`src/rtl/ucie_ctl_sb_arbiter_if.sv`:
```
// Request/issue bundle between the CNTL-side requesters and the sideband
// arbiter. Requesters drive the master side; the arbiter is the slave.
interface ucie_ctl_sb_arbiter_if;
  // Handshake: a requester raises i_req[k] and holds its decode/data stable
  // until it sees o_ack[k]. o_ack[k] is a one-cycle pulse that always
  // coincides with o_sb_lp_valid, and the issued decode/payload are the values
  // captured at grant time. Dropping i_req[k] before the grant withdraws the
  // request. i_sb_busy_flag is the sideband's back-pressure; the arbiter never
  // grants while it is high.
  logic [2:0]  i_req;
  logic [14:0] i_req_decode;
  logic [95:0] i_req_data;
  logic [2:0]  o_ack;
  logic        i_sb_busy_flag;
  logic        o_sb_lp_valid;
  logic [4:0]  o_sb_lp_decode;
  logic [31:0] o_sb_lp_adv_cap_val;
  logic        o_timeout;
  logic [1:0]  dbg_state;

  modport master (
    output i_req, i_req_decode, i_req_data, i_sb_busy_flag,
    input  o_ack, o_sb_lp_valid, o_sb_lp_decode, o_sb_lp_adv_cap_val,
    input  o_timeout, dbg_state
  );

  modport slave (
    input  i_req, i_req_decode, i_req_data, i_sb_busy_flag,
    output o_ack, o_sb_lp_valid, o_sb_lp_decode, o_sb_lp_adv_cap_val,
    output o_timeout, dbg_state
  );
endinterface

```
`src/rtl/ucie_ctl_sb_arbiter.sv`:
```
// Round-robin arbiter that serialises three CNTL message sources onto the
// sideband transmitter, tracking its busy flag and timing out a stuck sideband.
module ucie_ctl_sb_arbiter #(
  parameter int unsigned TIMEOUT_CYCLES = 1024
) (
  input  logic                   i_clk,
  input  logic                   i_rst_n,
  ucie_ctl_sb_arbiter_if.slave   sb
);

  typedef enum logic [1:0] {
    IDLE      = 2'd0,
    ISSUE     = 2'd1,
    WAIT_BUSY = 2'd2,
    WAIT_DONE = 2'd3
  } state_t;

  localparam logic [15:0] CNT_LAST = 16'(TIMEOUT_CYCLES - 1);

  state_t      state;
  logic [1:0]  ptr;
  logic [1:0]  grant;
  logic [15:0] cnt;

  logic [2:0]  req_rot;
  logic [1:0]  win;
  logic [4:0]  win_decode;
  logic [31:0] win_data;
  logic        grant_ok;

  function automatic logic [1:0] next_idx(input logic [1:0] p);
    return (p == 2'd2) ? 2'd0 : p + 2'd1;
  endfunction

  // req_rot[i] is the request of requester (ptr+i) mod 3, so bit 0 has priority.
  always_comb begin
    req_rot = sb.i_req;
    case (ptr)
      2'd1:    req_rot = {sb.i_req[0], sb.i_req[2], sb.i_req[1]};
      2'd2:    req_rot = {sb.i_req[1], sb.i_req[0], sb.i_req[2]};
      default: req_rot = sb.i_req;
    endcase
  end

  always_comb begin
    win = next_idx(next_idx(ptr));
    if (req_rot[0]) begin
      win = ptr;
    end else if (req_rot[1]) begin
      win = next_idx(ptr);
    end
  end

  always_comb begin
    win_decode = sb.i_req_decode[4:0];
    win_data   = sb.i_req_data[31:0];
    case (win)
      2'd1: begin
        win_decode = sb.i_req_decode[9:5];
        win_data   = sb.i_req_data[63:32];
      end
      2'd2: begin
        win_decode = sb.i_req_decode[14:10];
        win_data   = sb.i_req_data[95:64];
      end
      default: begin
        win_decode = sb.i_req_decode[4:0];
        win_data   = sb.i_req_data[31:0];
      end
    endcase
  end

  assign grant_ok = (|sb.i_req) && !sb.i_sb_busy_flag;

  // Outputs are registered: the grant edge loads valid/ack/decode/payload
  // together, so the ISSUE cycle is exactly the cycle the message is visible.
  always_ff @(posedge i_clk or negedge i_rst_n) begin
    if (!i_rst_n) begin
      state                  <= IDLE;
      ptr                    <= 2'd0;
      grant                  <= 2'd0;
      cnt                    <= 16'd0;
      sb.o_sb_lp_valid       <= 1'b0;
      sb.o_ack               <= 3'b000;
      sb.o_timeout           <= 1'b0;
      sb.o_sb_lp_decode      <= 5'd0;
      sb.o_sb_lp_adv_cap_val <= 32'd0;
    end else begin
      sb.o_sb_lp_valid <= 1'b0;
      sb.o_ack         <= 3'b000;
      sb.o_timeout     <= 1'b0;
      case (state)
        IDLE: begin
          if (grant_ok) begin
            grant                  <= win;
            sb.o_sb_lp_decode      <= win_decode;
            sb.o_sb_lp_adv_cap_val <= win_data;
            sb.o_sb_lp_valid       <= 1'b1;
            sb.o_ack               <= 3'b001 << win;
            state                  <= ISSUE;
          end
        end
        ISSUE: begin
          ptr   <= next_idx(grant);
          cnt   <= 16'd0;
          state <= WAIT_BUSY;
        end
        WAIT_BUSY: begin
          // No busy in the cycle after issue means the sideband took it.
          if (sb.i_sb_busy_flag) begin
            cnt   <= 16'd0;
            state <= WAIT_DONE;
          end else begin
            state <= IDLE;
          end
        end
        WAIT_DONE: begin
          if (!sb.i_sb_busy_flag) begin
            state <= IDLE;
          end else if (cnt >= CNT_LAST) begin
            sb.o_timeout <= 1'b1;
            state        <= IDLE;
          end else if (cnt != 16'hFFFF) begin
            cnt <= cnt + 16'd1;
          end
        end
        default: state <= IDLE;
      endcase
    end
  end

  assign sb.dbg_state = state;

endmodule

```
`src/flat_wrapper.sv`:
```
// flat-port wrapper written by rule: the top's interface ports become plain ports
module ucie_ctl_sb_arbiter_flat 
#(
  parameter int unsigned TIMEOUT_CYCLES = 1024
)
  (i_clk, i_rst_n, sb_i_req, sb_i_req_decode, sb_i_req_data, sb_i_sb_busy_flag, sb_o_ack, sb_o_sb_lp_valid, sb_o_sb_lp_decode, sb_o_sb_lp_adv_cap_val, sb_o_timeout, sb_dbg_state);
  ucie_ctl_sb_arbiter_if sb_i ();
  input  logic i_clk;
  input  logic i_rst_n;
  input wire logic [$bits(sb_i.i_req)-1:0] sb_i_req;
  input wire logic [$bits(sb_i.i_req_decode)-1:0] sb_i_req_decode;
  input wire logic [$bits(sb_i.i_req_data)-1:0] sb_i_req_data;
  input wire logic [$bits(sb_i.i_sb_busy_flag)-1:0] sb_i_sb_busy_flag;
  output wire logic [$bits(sb_i.o_ack)-1:0] sb_o_ack;
  output wire logic [$bits(sb_i.o_sb_lp_valid)-1:0] sb_o_sb_lp_valid;
  output wire logic [$bits(sb_i.o_sb_lp_decode)-1:0] sb_o_sb_lp_decode;
  output wire logic [$bits(sb_i.o_sb_lp_adv_cap_val)-1:0] sb_o_sb_lp_adv_cap_val;
  output wire logic [$bits(sb_i.o_timeout)-1:0] sb_o_timeout;
  output wire logic [$bits(sb_i.dbg_state)-1:0] sb_dbg_state;
  assign sb_i.i_req = sb_i_req;
  assign sb_i.i_req_decode = sb_i_req_decode;
  assign sb_i.i_req_data = sb_i_req_data;
  assign sb_i.i_sb_busy_flag = sb_i_sb_busy_flag;
  assign sb_o_ack = sb_i.o_ack;
  assign sb_o_sb_lp_valid = sb_i.o_sb_lp_valid;
  assign sb_o_sb_lp_decode = sb_i.o_sb_lp_decode;
  assign sb_o_sb_lp_adv_cap_val = sb_i.o_sb_lp_adv_cap_val;
  assign sb_o_timeout = sb_i.o_timeout;
  assign sb_dbg_state = sb_i.dbg_state;
  ucie_ctl_sb_arbiter #(.TIMEOUT_CYCLES(TIMEOUT_CYCLES)) u_core (.i_clk(i_clk), .i_rst_n(i_rst_n), .sb(sb_i));
endmodule
```
`config.mk`:
```
export PLATFORM = ihp-sg13g2
export DESIGN_NAME = ucie_ctl_sb_arbiter_flat
export DESIGN_NICKNAME = d
export VERILOG_FILES = /design/src/rtl/ucie_ctl_sb_arbiter_if.sv /design/src/rtl/ucie_ctl_sb_arbiter.sv /design/src/flat_wrapper.sv
export SDC_FILE = /design/constraint.sdc
export NUM_CORES = 1
export LEC_CHECK = 0
export ABC_AREA = 1
export ABC_CLOCK_PERIOD_IN_PS = 2700
export BUFFER_PORTS_ARGS = -buffer_cell sg13g2_buf_2
export CORE_ASPECT_RATIO = 1.2
export CORE_MARGIN = 35
export CORE_UTILIZATION = 54
export CTS_CLUSTER_SIZE = 7
export DETAILED_ROUTE_END_ITERATION = 7
export PLACE_DENSITY = 0.88
export SLEW_MARGIN = 40
export SYNTH_ARGS = -nofsm -noshare
export SYNTH_HDL_FRONTEND = slang
export SYNTH_SLANG_ARGS = --single-unit
export TNS_END_PERCENT = 1
```
`constraint.sdc`:
```
create_clock -name i_clk -period 2.7 [get_ports i_clk]
set_clock_uncertainty 0.2 [all_clocks]
set_input_delay 0.405 -clock i_clk [delete_from_list [all_inputs] [get_ports i_clk]]
set_output_delay 0.405 -clock i_clk [all_outputs]
set_load 0.01 [all_outputs]
```
==> impl_metrics.csv, run 1 <==
group,metric,value,unit
sta,drv_slew,0,
clock_network,cts_resized,0,
logic_synthesis,synth_compound_area_share,3.93,%
global_routing,grt_max_degree,17,
sta,rsz0062_at_grt,"no",
drt,drtPass1Iterations,4,
global_routing,grt_overflow,0,
critical_path,max_stage_delay,310,ps
critical_path,worst_setup_path_end_kind,"flip-flop",
final_layout,final_nets,774,
sta,max_slew_margin,88.2,%
flow_run,cap_violations,0,
sta,max_freq,0.487,GHz
critical_path,startpoint_type,"flip-flop",
clock_network,cts_hold_buf,0,
sta,hold_slack,43.5,ps
logic_synthesis,syn-num-nets,579,
logic_synthesis,ys.flop_type,"dfrbpq_1",
drt,wire_per_inst,29.5,um
place,dp_cells,638,
floorplanning,core,0.0113,mm2
status,failed_checks,"max-fanout violations",
logic_synthesis,post_synth.cell_area_avg,14.0,um2
sta,drv_fanout,1,
logic_synthesis,synth_comb_area_leader,"simple AND/OR/NAND/NOR gates",
floorplanning,fp.dieW,170,um
critical_path,required,2710,ps
clock_network,postCtsSetupBuffers,0,
pwr,leakagePower,234,nW
logic_synthesis,ys_types,22,
logic_synthesis,synth_top_area_share,48.5,%
place,dpl.hpwl,16400,um
critical_path,critical-path-slowest-cell,"nand3_1",
global_routing,grtUsageTotal,7.97,%
logic_synthesis,synth-seq-cells,64,
logic_synthesis,synthXorXnorAreaFrac,0,%
clock_network,clock_latency,330,ps
floorplanning,die_area,0.0322,mm2
sta,worstMarginPinSlew,295,ps
sta,final_hold_viol_count,0,
floorplanning,start_util,57.3,%
sta,tns,0,ps
clock_network,clockBufferDepth,2,
floorplanning,tap_cells,0,
status,outcome,"finished with violations",
pwr,power,0.00389,W
drt,drt-initial-drc-count,213,
logic_synthesis,syn_area,0.00646,mm2
logic_synthesis,yosysTopAreaCell,"dfrbpq_1",
final_layout,instances_no_fill,655,
sta,min_period_over_period,76.1,%
critical_path,path_class,"reg -> reg",
place,io_buffers,160,
global_routing,grt_pass1_vias,3721,
drt,ant_nets,0,
drt,drc,0,
floorplanning,boundaryPins,161,
logic_synthesis,synth.mux.area_fraction,0,%
place,gp_congestion,0.575,
clock_network,root_buffer,"buf_4",
sta,setup-violations-final,0,
pwr,power_density,464,mW/mm2
critical_path,path_cells,"inv_4 > nand2_2 > nor2_1 > nor2_1 > nand3_1 > nand2_2 > buf_1 > nand3_1 > buf_1 > nor2b_1 > nor3_1 > nand2_2",
logic_synthesis,ys_warn_count,1,
final_layout,area_delta_synth_final,29.8,%
global_routing,antenna_found_initial,0,
drt,wirelength,19300,um
clock_network,cts_max_level,4,
critical_path,r2r_cells,12,
logic_synthesis,synthCells,462,
floorplanning,fp.dieH,190,um
final_layout,drive_gt1_share,31.9,%
worst_hold_path,hold_class,"in -> reg",
clock_network,cts_sinks,64,
critical_path,cp_common_cell,"nand2_2",
final_layout,n_antenna_cell,0,
clock_network,cts_tree,"built",
clock_network,cts_buffers,17,
global_routing,grt_pass1_wl,28000,um
critical_path,path_max_fanout,8,
critical_path,cp.arrival,2060,ps
pwr,ir_drop,6.41,mV
logic_synthesis,synthTopCellsByArea,"dfrbpq_1, nand2_1, nand3_1",
worst_hold_path,whs_path_depth,3,
logic_synthesis,synthSimpleGateAreaFrac,40.8,%
drt,vias,3713,
logic_synthesis,ys_seq_area_share,48.5,%
floorplanning,rows,30,
drt,vias_per_cell,5.67,
clock_network,cts.clk_slew.worst_paths,30,ps
sta,fin_crit,2050,ps
## power breakdown
part           switching (W)  internal, W  total, W
Sequential          0.000118      0.00175   0.00186
Clock               0.000253     0.000445  0.000698
Combinational       0.000798     0.000529   0.00133
Total                0.00117      0.00272   0.00389
## per-layer routing
| layer | wire [um] | GRT usage (%) |
|---|---|---|
| Metal4 | 578 | 0.271 |
| Metal2 | 11700 | 22.3 |
| Metal3 | 7040 | 10.6 |
| Metal5 | 0 | 0 |
## worst max-delay path: cells and delay by family, from the launching register on
family                 cells  cell delay [ps]
buffers and inverters      3              480
and+or+nand+nor            9             1010
DFF                        1              230
## kinds of logic after synthesis
kind of cell,after synthesis
AOI/OAI and AO/OA,28
buffers and inverters,64
DFF,64
and+or+nand+nor,306
## cells in the final DEF (no fill, tap or decap), drive strengths merged
master and count:
nand3 71, and2 2, nor2 21, buf 216, a21oi 19, o21ai 9
nor3 37, dfrbpq 64, nand2b 3, nor2b 41, nand3b 2, inv 41
nand2 127, nand4 2
## Yosys cell counts (all sizes together) (3+ instances only)
master,n
a21oi,19
buf,23
dfrbpq,64
inv,41
nand2,127
nand2b,3
nand3,71
nor2,21
nor2b,41
nor3,37
o21ai,9
## path summary, 6_finish.rpt
kind	slack [ps]	start	endpoint
min in group asynchronous	120	i_rst_n	u_core.ptr[0]
max reg2reg	650	u_core.ptr[0]	u_core.sb.o_sb_lp_adv_cap_val[27]
max	650	u_core.ptr[0]	u_core.sb.o_sb_lp_adv_cap_val[27]
min reg2reg	70	u_core.cnt[12]	u_core.cnt[12]
max in group asynchronous	1530	i_rst_n	u_core.sb.o_sb_lp_adv_cap_val[7]
min	40	sb_i_req_data[10]	u_core.sb.o_sb_lp_adv_cap_val[10]
## metrics by stage
| step | area (um2) | worst slack (ps) | utilization, % |
|---|---|---|---|
| after floorplan | 6460 | 1120 | - |
| after global placement | 7990 | 574 | 70.9 |
| after detailed placement | 7990 | 448 | 70.9 |
| after CTS | 8380 | 650 | 74.4 |
| after global routing | 8380 | 480 | 74.4 |
| final | 8380 | 646 | 74.4 |
## flip-flops by register name, summed over array words and instances, names as in the netlist
name / flops
u_core.cnt: 16
u_core.grant: 2
u_core.ptr: 2
u_core.sb.dbg_state: 2
u_core.sb.o_ack: 3
u_core.sb.o_sb_lp_adv_cap_val: 32
u_core.sb.o_sb_lp_decode: 5
u_core.sb.o_sb_lp_valid: 1
u_core.sb.o_timeout: 1
## cell type report
type | count | area, um2
inverter | 41 | 229
timing repair buffer | 199 | 1740
fill | 543 | 2880
multi-input combinational | 334 | 2890
clock buffer | 17 | 392
sequential | 64 | 3140
(Power assumes the default switching activity.)
==> run 2, diff against run 1 <==
--- a/config.mk
+++ b/config.mk
@@ -6,14 +6,14 @@
 export NUM_CORES = 1
 export LEC_CHECK = 0
 export ABC_AREA = 1
-export ABC_CLOCK_PERIOD_IN_PS = 2700
+export ABC_CLOCK_PERIOD_IN_PS = 2100
 export BUFFER_PORTS_ARGS = -buffer_cell sg13g2_buf_2
 export CORE_ASPECT_RATIO = 1.2
 export CORE_MARGIN = 35
-export CORE_UTILIZATION = 54
+export CORE_UTILIZATION = 50
 export CTS_CLUSTER_SIZE = 7
 export DETAILED_ROUTE_END_ITERATION = 7
-export PLACE_DENSITY = 0.88
+export PLACE_DENSITY = 0.82
 export SLEW_MARGIN = 40
 export SYNTH_ARGS = -nofsm -noshare
 export SYNTH_HDL_FRONTEND = slang
==> constraint.sdc (replaced) <==
create_clock -name i_clk -period 2.1 [get_ports i_clk]
set_clock_uncertainty 0.2 [all_clocks]
set_input_delay 0.315 -clock i_clk [delete_from_list [all_inputs] [get_ports i_clk]]
set_output_delay 0.315 -clock i_clk [all_outputs]
set_load 0.01 [all_outputs]
==> run 2 against run 1 <==
The flow still finishes with violations (max-fanout violations). Power grew 30%. Core utilization shrank 1.3 points. Die area grew 4.8%. Hold slack lost 28 ps. Setup slack lost 350 ps. First-iteration DRC count grew 20%. Critical path depth shrank 1. Combinational power grew 33%. Fmax grew 14%. Final cell count grew 8.1%. Via count grew 8.2%. Critical path type unchanged. Critical endpoint is now u_core.sb.o_sb_lp_adv_cap_val[22]. Largest cell class unchanged. Largest power group unchanged. Highest routed layer is now Metal5.
==> impl_metrics.csv, run 2 (same netlist as run 1, synthesis figures left out) <==
group,metric,value,unit
final_layout,final_nets,827,
sta,max_freq,0.553,GHz
clock_network,cts_resized,0,
drt,wire_per_inst,28.9,um
place,io_buffers,160,
floorplanning,fp.dieW,174,um
sta,tns,0,ps
drt,drc,0,
clock_network,cts_tree,"built",
global_routing,grt_max_degree,17,
drt,drtPass1Iterations,4,
pwr,power_density,553,mW/mm2
flow_run,cap_violations,0,
global_routing,grt_pass1_vias,3936,
drt,vias,4018,
sta,setup-violations-final,0,
final_layout,n_antenna_cell,0,
final_layout,area_delta_synth_final,41.8,%
global_routing,grtUsageTotal,8.01,%
sta,drv_fanout,1,
critical_path,cp.arrival,1810,ps
pwr,leakagePower,281,nW
sta,drv_slew,0,
critical_path,path_cells,"inv_1 > nand2_1 > nand3_1 > nand3_1 > nand2_2 > nor2_2 > buf_1 > inv_1 > buf_1 > nand3_1 > nand3_1",
global_routing,grt_pass1_wl,29800,um
critical_path,path_class,"reg -> reg",
sta,worstMarginPinSlew,262,ps
status,outcome,"finished with violations",
critical_path,cp_common_cell,"nand3_1",
final_layout,largest_reg_flops,32,
status,failed_checks,"max-fanout violations",
critical_path,crit_buf_inv,4,
critical_path,startpoint_type,"flip-flop",
critical_path,path_max_fanout,8,
clock_network,cts_sinks,64,
floorplanning,boundaryPins,161,
place,dpl.hpwl,16400,um
global_routing,grt_overflow,0,
floorplanning,rows,32,
drt,vias_per_cell,5.68,
place,gp_congestion,0.583,
critical_path,critical-path-slowest-cell,"dfrbpq_1",
clock_network,clockBufferDepth,2,
floorplanning,fp.dieH,195,um
final_layout,fillers,588,
pwr,ir_drop,5.26,mV
final_layout,drive_gt1_share,29.8,%
clock_network,clock_latency,330,ps
final_layout,layout_common_cells,"buf_2, nand2_1, nand3_1",
sta,min_period_over_period,86.0,%
floorplanning,die_area,0.0338,mm2
floorplanning,core,0.0125,mm2
clock_network,cts_buffers,17,
drt,wirelength,20500,um
clock_network,root_buffer,"buf_4",
sta,max_slew_margin,89.5,%
final_layout,regMostFlops,"u_core.sb.o_sb_lp_adv_cap_val",
sta,fin_crit,1810,ps
drt,ant_nets,0,
critical_path,critPathTopFamily,"simple AND/OR/NAND/NOR gates",
critical_path,required,2100,ps
critical_path,worst_setup_path_end_kind,"flip-flop",
final_layout,mostFrequentLayoutCell,"buf_2",
sta,final_hold_viol_count,0,
global_routing,antenna_found_initial,0,
clock_network,cts_max_level,4,
drt,drt-initial-drc-count,255,
worst_hold_path,hold_class,"in -> reg",
critical_path,max_stage_delay,240,ps
floorplanning,tap_cells,0,
clock_network,cts.clk_slew.worst_paths,30,ps
final_layout,reg_top3,"u_core.sb.o_sb_lp_adv_cap_val: 32 flops, u_core.cnt: 16 flops, u_core.sb.o_sb_lp_decode: 5 flops",
sta,rsz0062_at_grt,"no",
pwr,power,0.00507,W
floorplanning,start_util,51.5,%
==> run 2: changes by cell type in the layout (fill, tap and decap cells not counted), sizes merged <==
cell,previous run,this run
dlygate4sd3,0,43
buf,216,226
==> run 2: power breakdown <==
| group | switching, W | internal (W) |
|---|---|---|
| clock | 0.000330 | 0.000573 |
| combinational | 0.00103 | 0.000740 |
| sequential | 0.000152 | 0.00224 |
| total | 0.00151 | 0.00356 |
==> run 2: what timing repair did <==
item	in CTS	in global routing
hold buffers	43	0
setup buffers	0	0
endpoints found under the hold margin	40	0
==> run 2: stage by stage <==
step / instance area, um2 / instances / hold WS [ps] / worst slack [ps] / util (%)
after floorplan: 6460 / 462 / 53.6 / 608 / -
after global placement: 8070 / 648 / 65.9 / 278 / 64.3
after detailed placement: 8070 / 648 / 67.9 / 242 / 64.3
after CTS: 9160 / 708 / 7.87 / 310 / 73.0
after global routing: 9160 / 708 / 7.02 / 113 / 73.0
final: 9160 / 708 / 15.8 / 293 / 73.0
==> run 2: path summary, 6_finish.rpt <==
kind | start | to | slack [ps] | depth (start not counted)
max reg2reg | u_core.ptr[1] | u_core.sb.o_sb_lp_adv_cap_val[22] | 290 | 11
max | u_core.ptr[1] | u_core.sb.o_sb_lp_adv_cap_val[22] | 290 | 11
min reg2reg | u_core.cnt[15] | u_core.cnt[15] | 80 | 2
min in group asynchronous | i_rst_n | u_core.ptr[1] | 370 | 2
min | sb_i_req_data[23] | u_core.sb.o_sb_lp_adv_cap_val[23] | 20 | 3
max in group asynchronous | i_rst_n | u_core.sb.o_sb_lp_adv_cap_val[11] | 780 | 4
==> run 2: worst register-to-register path: stages (launching register included) <==
cell	delay, ps
dfrbpq_1	240
inv_1	90
nand2_1	50
nand3_1	110
nand3_1	100
nand2_2	100
nor2_2	160
buf_1	170
inv_1	130
buf_1	170
nand3_1	90
nand3_1	90
==> run 2: layout make-up <==
class	count	area [um2]	area share, %
Multi-Input combinational cell	334	2890	31.6
Clock buffer	17	392	4.28
Inverter	41	229	2.50
Timing Repair Buffer	252	2510	27.5
Sequential cell	64	3140	34.2
==> run 2: metal layers <==
metal / track usage, % / vias up / routed length, um
Metal5: 0 / - / 20
Metal4: 0.332 / 4 / 1100
Metal3: 10.7 / 157 / 7610
Metal2: 22.2 / 1825 / 11800
Metal1: - / 2032 / -
==> run 3, diff against run 2 <==
--- a/config.mk
+++ b/config.mk
@@ -8,12 +8,11 @@
 export ABC_AREA = 1
 export ABC_CLOCK_PERIOD_IN_PS = 2100
 export BUFFER_PORTS_ARGS = -buffer_cell sg13g2_buf_2
-export CORE_ASPECT_RATIO = 1.2
 export CORE_MARGIN = 35
 export CORE_UTILIZATION = 50
 export CTS_CLUSTER_SIZE = 7
 export DETAILED_ROUTE_END_ITERATION = 7
-export PLACE_DENSITY = 0.82
+export PLACE_DENSITY = 0.88
 export SLEW_MARGIN = 40
 export SYNTH_ARGS = -nofsm -noshare
 export SYNTH_HDL_FRONTEND = slang
==> run 3 against run 2 <==
The flow still finishes with violations (max-fanout violations). Power rose by 1.5%. Combinational power rose by 4%. Final cell count did not move. Critical path type unchanged. Global-route usage barely moved. Critical path depth rose by 1. Largest cell class unchanged. First-iteration DRC count fell by 13%. Via count rose by 0.50%. Cell area rose by 0.30%. Clock power barely moved.
==> impl_metrics.csv, run 3 (same netlist as run 1, synthesis figures left out) <==
group,metric,value,unit
critical_path,critPathTopFamily,"buffers and inverters",
final_layout,mostFrequentLayoutCell,"buf_2",
drt,dr_wl_metal3,7910,um
final_layout,area_delta_synth_final,42.2,%
pwr,power_density,560,mW/mm2
drt,vias_per_cell,5.70,
floorplanning,start_util,52.0,%
final_layout,largest_reg_flops,32,
clock_network,cts_sinks,64,
sta,final_hold_viol_count,0,
drt,drtPass1Iterations,4,
critical_path,r2r_cells,12,
clock_network,cts_max_level,4,
clock_network,cts.clk_slew.worst_paths,30,ps
clock_network,clock_latency,320,ps
sta,worstMarginPinSlew,285,ps
critical_path,crit_buf_inv,5,
critical_path,max_stage_delay,370,ps
sta,drv_slew,0,
floorplanning,boundaryPins,161,
sta,max_freq,0.500,GHz
floorplanning,rows,29,
drt,wire_per_inst,29.3,um
global_routing,grtUsageTotal,7.97,%
critical_path,r2r-end,"u_core.sb.o_sb_lp_adv_cap_val[5]",
drt,wl_metal2,11800,um
sta,fin_crit,2000,ps
drt,drc,0,
clock_network,root_buffer,"buf_4",
critical_path,cp_common_cell,"nand3_1",
floorplanning,core,0.0124,mm2
drt,ant_nets,0,
status,failed_checks,"max-fanout violations",
clock_network,cts_tree,"built",
sta,drv_fanout,1,
pwr,leakagePower,278,nW
place,io_buffers,160,
worst_hold_path,hold_class,"in -> async",
drt,metal4_length,1070,um
place,gp_congestion,0.593,
global_routing,grt_overflow,0,
floorplanning,fp.dieH,184,um
sta,tns,0,ps
flow_run,cap_violations,0,
sta,hold_slack,37.8,ps
drt,wirelength,20800,um
critical_path,required,2110,ps
clock_network,cts_buffers,17,
clock_network,clockBufferDepth,2,
critical_path,critical-path-slowest-cell,"dlygate4sd3_1",
critical_path,path_class,"reg -> reg",
final_layout,reg_top3,"u_core.sb.o_sb_lp_adv_cap_val: 32 flops, u_core.cnt: 16 flops, u_core.sb.o_sb_lp_decode: 5 flops",
global_routing,grt_max_degree,17,
critical_path,path_cells,"inv_1 > nand3_1 > nand2_1 > nand3_1 > nand2_2 > buf_2 > nand3_1 > buf_2 > inv_1 > nand2_1 > nand3_1 > dlygate4sd3_1",
global_routing,grt_pass1_wl,29800,um
pwr,ir_drop,6.98,mV
global_routing,grt_pass1_vias,3966,
final_layout,final_nets,827,
final_layout,layout_common_cells,"buf_2, nand2_1, nand3_1",
final_layout,regMostFlops,"u_core.sb.o_sb_lp_adv_cap_val",
floorplanning,die_area,0.0337,mm2
critical_path,cp.depth,12,
critical_path,startpoint_type,"flip-flop",
place,preCtsSetupSlack,240,ps
sta,setup-violations-final,0,
place,dpl.hpwl,16500,um
sta,min_period_over_period,95.2,%
global_routing,antenna_found_initial,0,
sta,max_slew_margin,88.6,%
floorplanning,tap_cells,0,
drt,vias,4038,
critical_path,path_max_fanout,7,
critical_path,worst_setup_path_end_kind,"flip-flop",
final_layout,drive_gt1_share,31.1,%
final_layout,n_antenna_cell,0,
critical_path,cp.arrival,2000,ps
status,outcome,"finished with violations",
critical_path,ff2ff_setup_slack,100,ps
critical_path,r2r_start,"u_core.ptr[1]",
sta,worst_slack,100,ps
drt,drt-initial-drc-count,222,
floorplanning,fp.dieW,184,um
[run 3: changes by cell type in the layout (fill, tap and decap cells not counted), sizes merged]
cell / change
buf: +1
dlygate4sd3: -1
[run 3: cell type report]
type / count / area (um2)
Timing Repair Buffer: 252 / 2530
Multi-Input combinational cell: 334 / 2900
Fill cell: 563 / 3230
Inverter: 41 / 230
Sequential cell: 64 / 3140
Clock buffer: 17 / 392
[run 3: worst max-delay path by stage]
stage | startpoint | end
floorplan | sb_i_req[1] | u_core.sb.o_sb_lp_adv_cap_val[10]
global placement | sb_i_req[1] | u_core.sb.o_sb_lp_adv_cap_val[14]
detailed placement | sb_i_req[1] | u_core.sb.o_sb_lp_adv_cap_val[17]
CTS | u_core.ptr[0] | u_core.sb.o_sb_lp_adv_cap_val[14]
global route | u_core.ptr[1] | u_core.sb.o_sb_lp_adv_cap_val[5]
finish | u_core.ptr[1] | u_core.sb.o_sb_lp_adv_cap_val[5]
[run 3: per-stage QoR]
step | total power, W | area, um2 | std cells | util (%)
after floorplan | 0.00339 | 6460 | 462 | -
after global placement | 0.00405 | 8060 | 645 | 64.9
after detailed placement | 0.00413 | 8060 | 645 | 64.9
after CTS | 0.00510 | 9070 | 700 | 73.1
after global routing | 0.00541 | 9190 | 708 | 74.0
final | 0.00514 | 9190 | 708 | 74.0
[run 3: what timing repair did]
item	4_1_cts	5_1_grt
setup buffers	0	4
hold buffers	38	4
setup endpoints to repair	0	2
gates resized for setup	0	8
endpoints found under the hold margin	36	2
[run 3: where the power goes]
part | switching (W) | internal (W) | total, W
registers | 0.000157 | 0.00225 | 0.00240
clock network | 0.000330 | 0.000572 | 0.000902
logic | 0.00105 | 0.000786 | 0.00184
[run 3: per-layer routing]
| layer | global-route usage, % | vias to the layer above | part of all wire (%) |
|---|---|---|---|
| Metal1 | - | 2031 | - |
| Metal2 | 21.6 | 1829 | 57 |
| Metal3 | 11.2 | 176 | 38 |
| Metal4 | 0.246 | 2 | 5.2 |
| Metal5 | 0 | - | 0.019 |
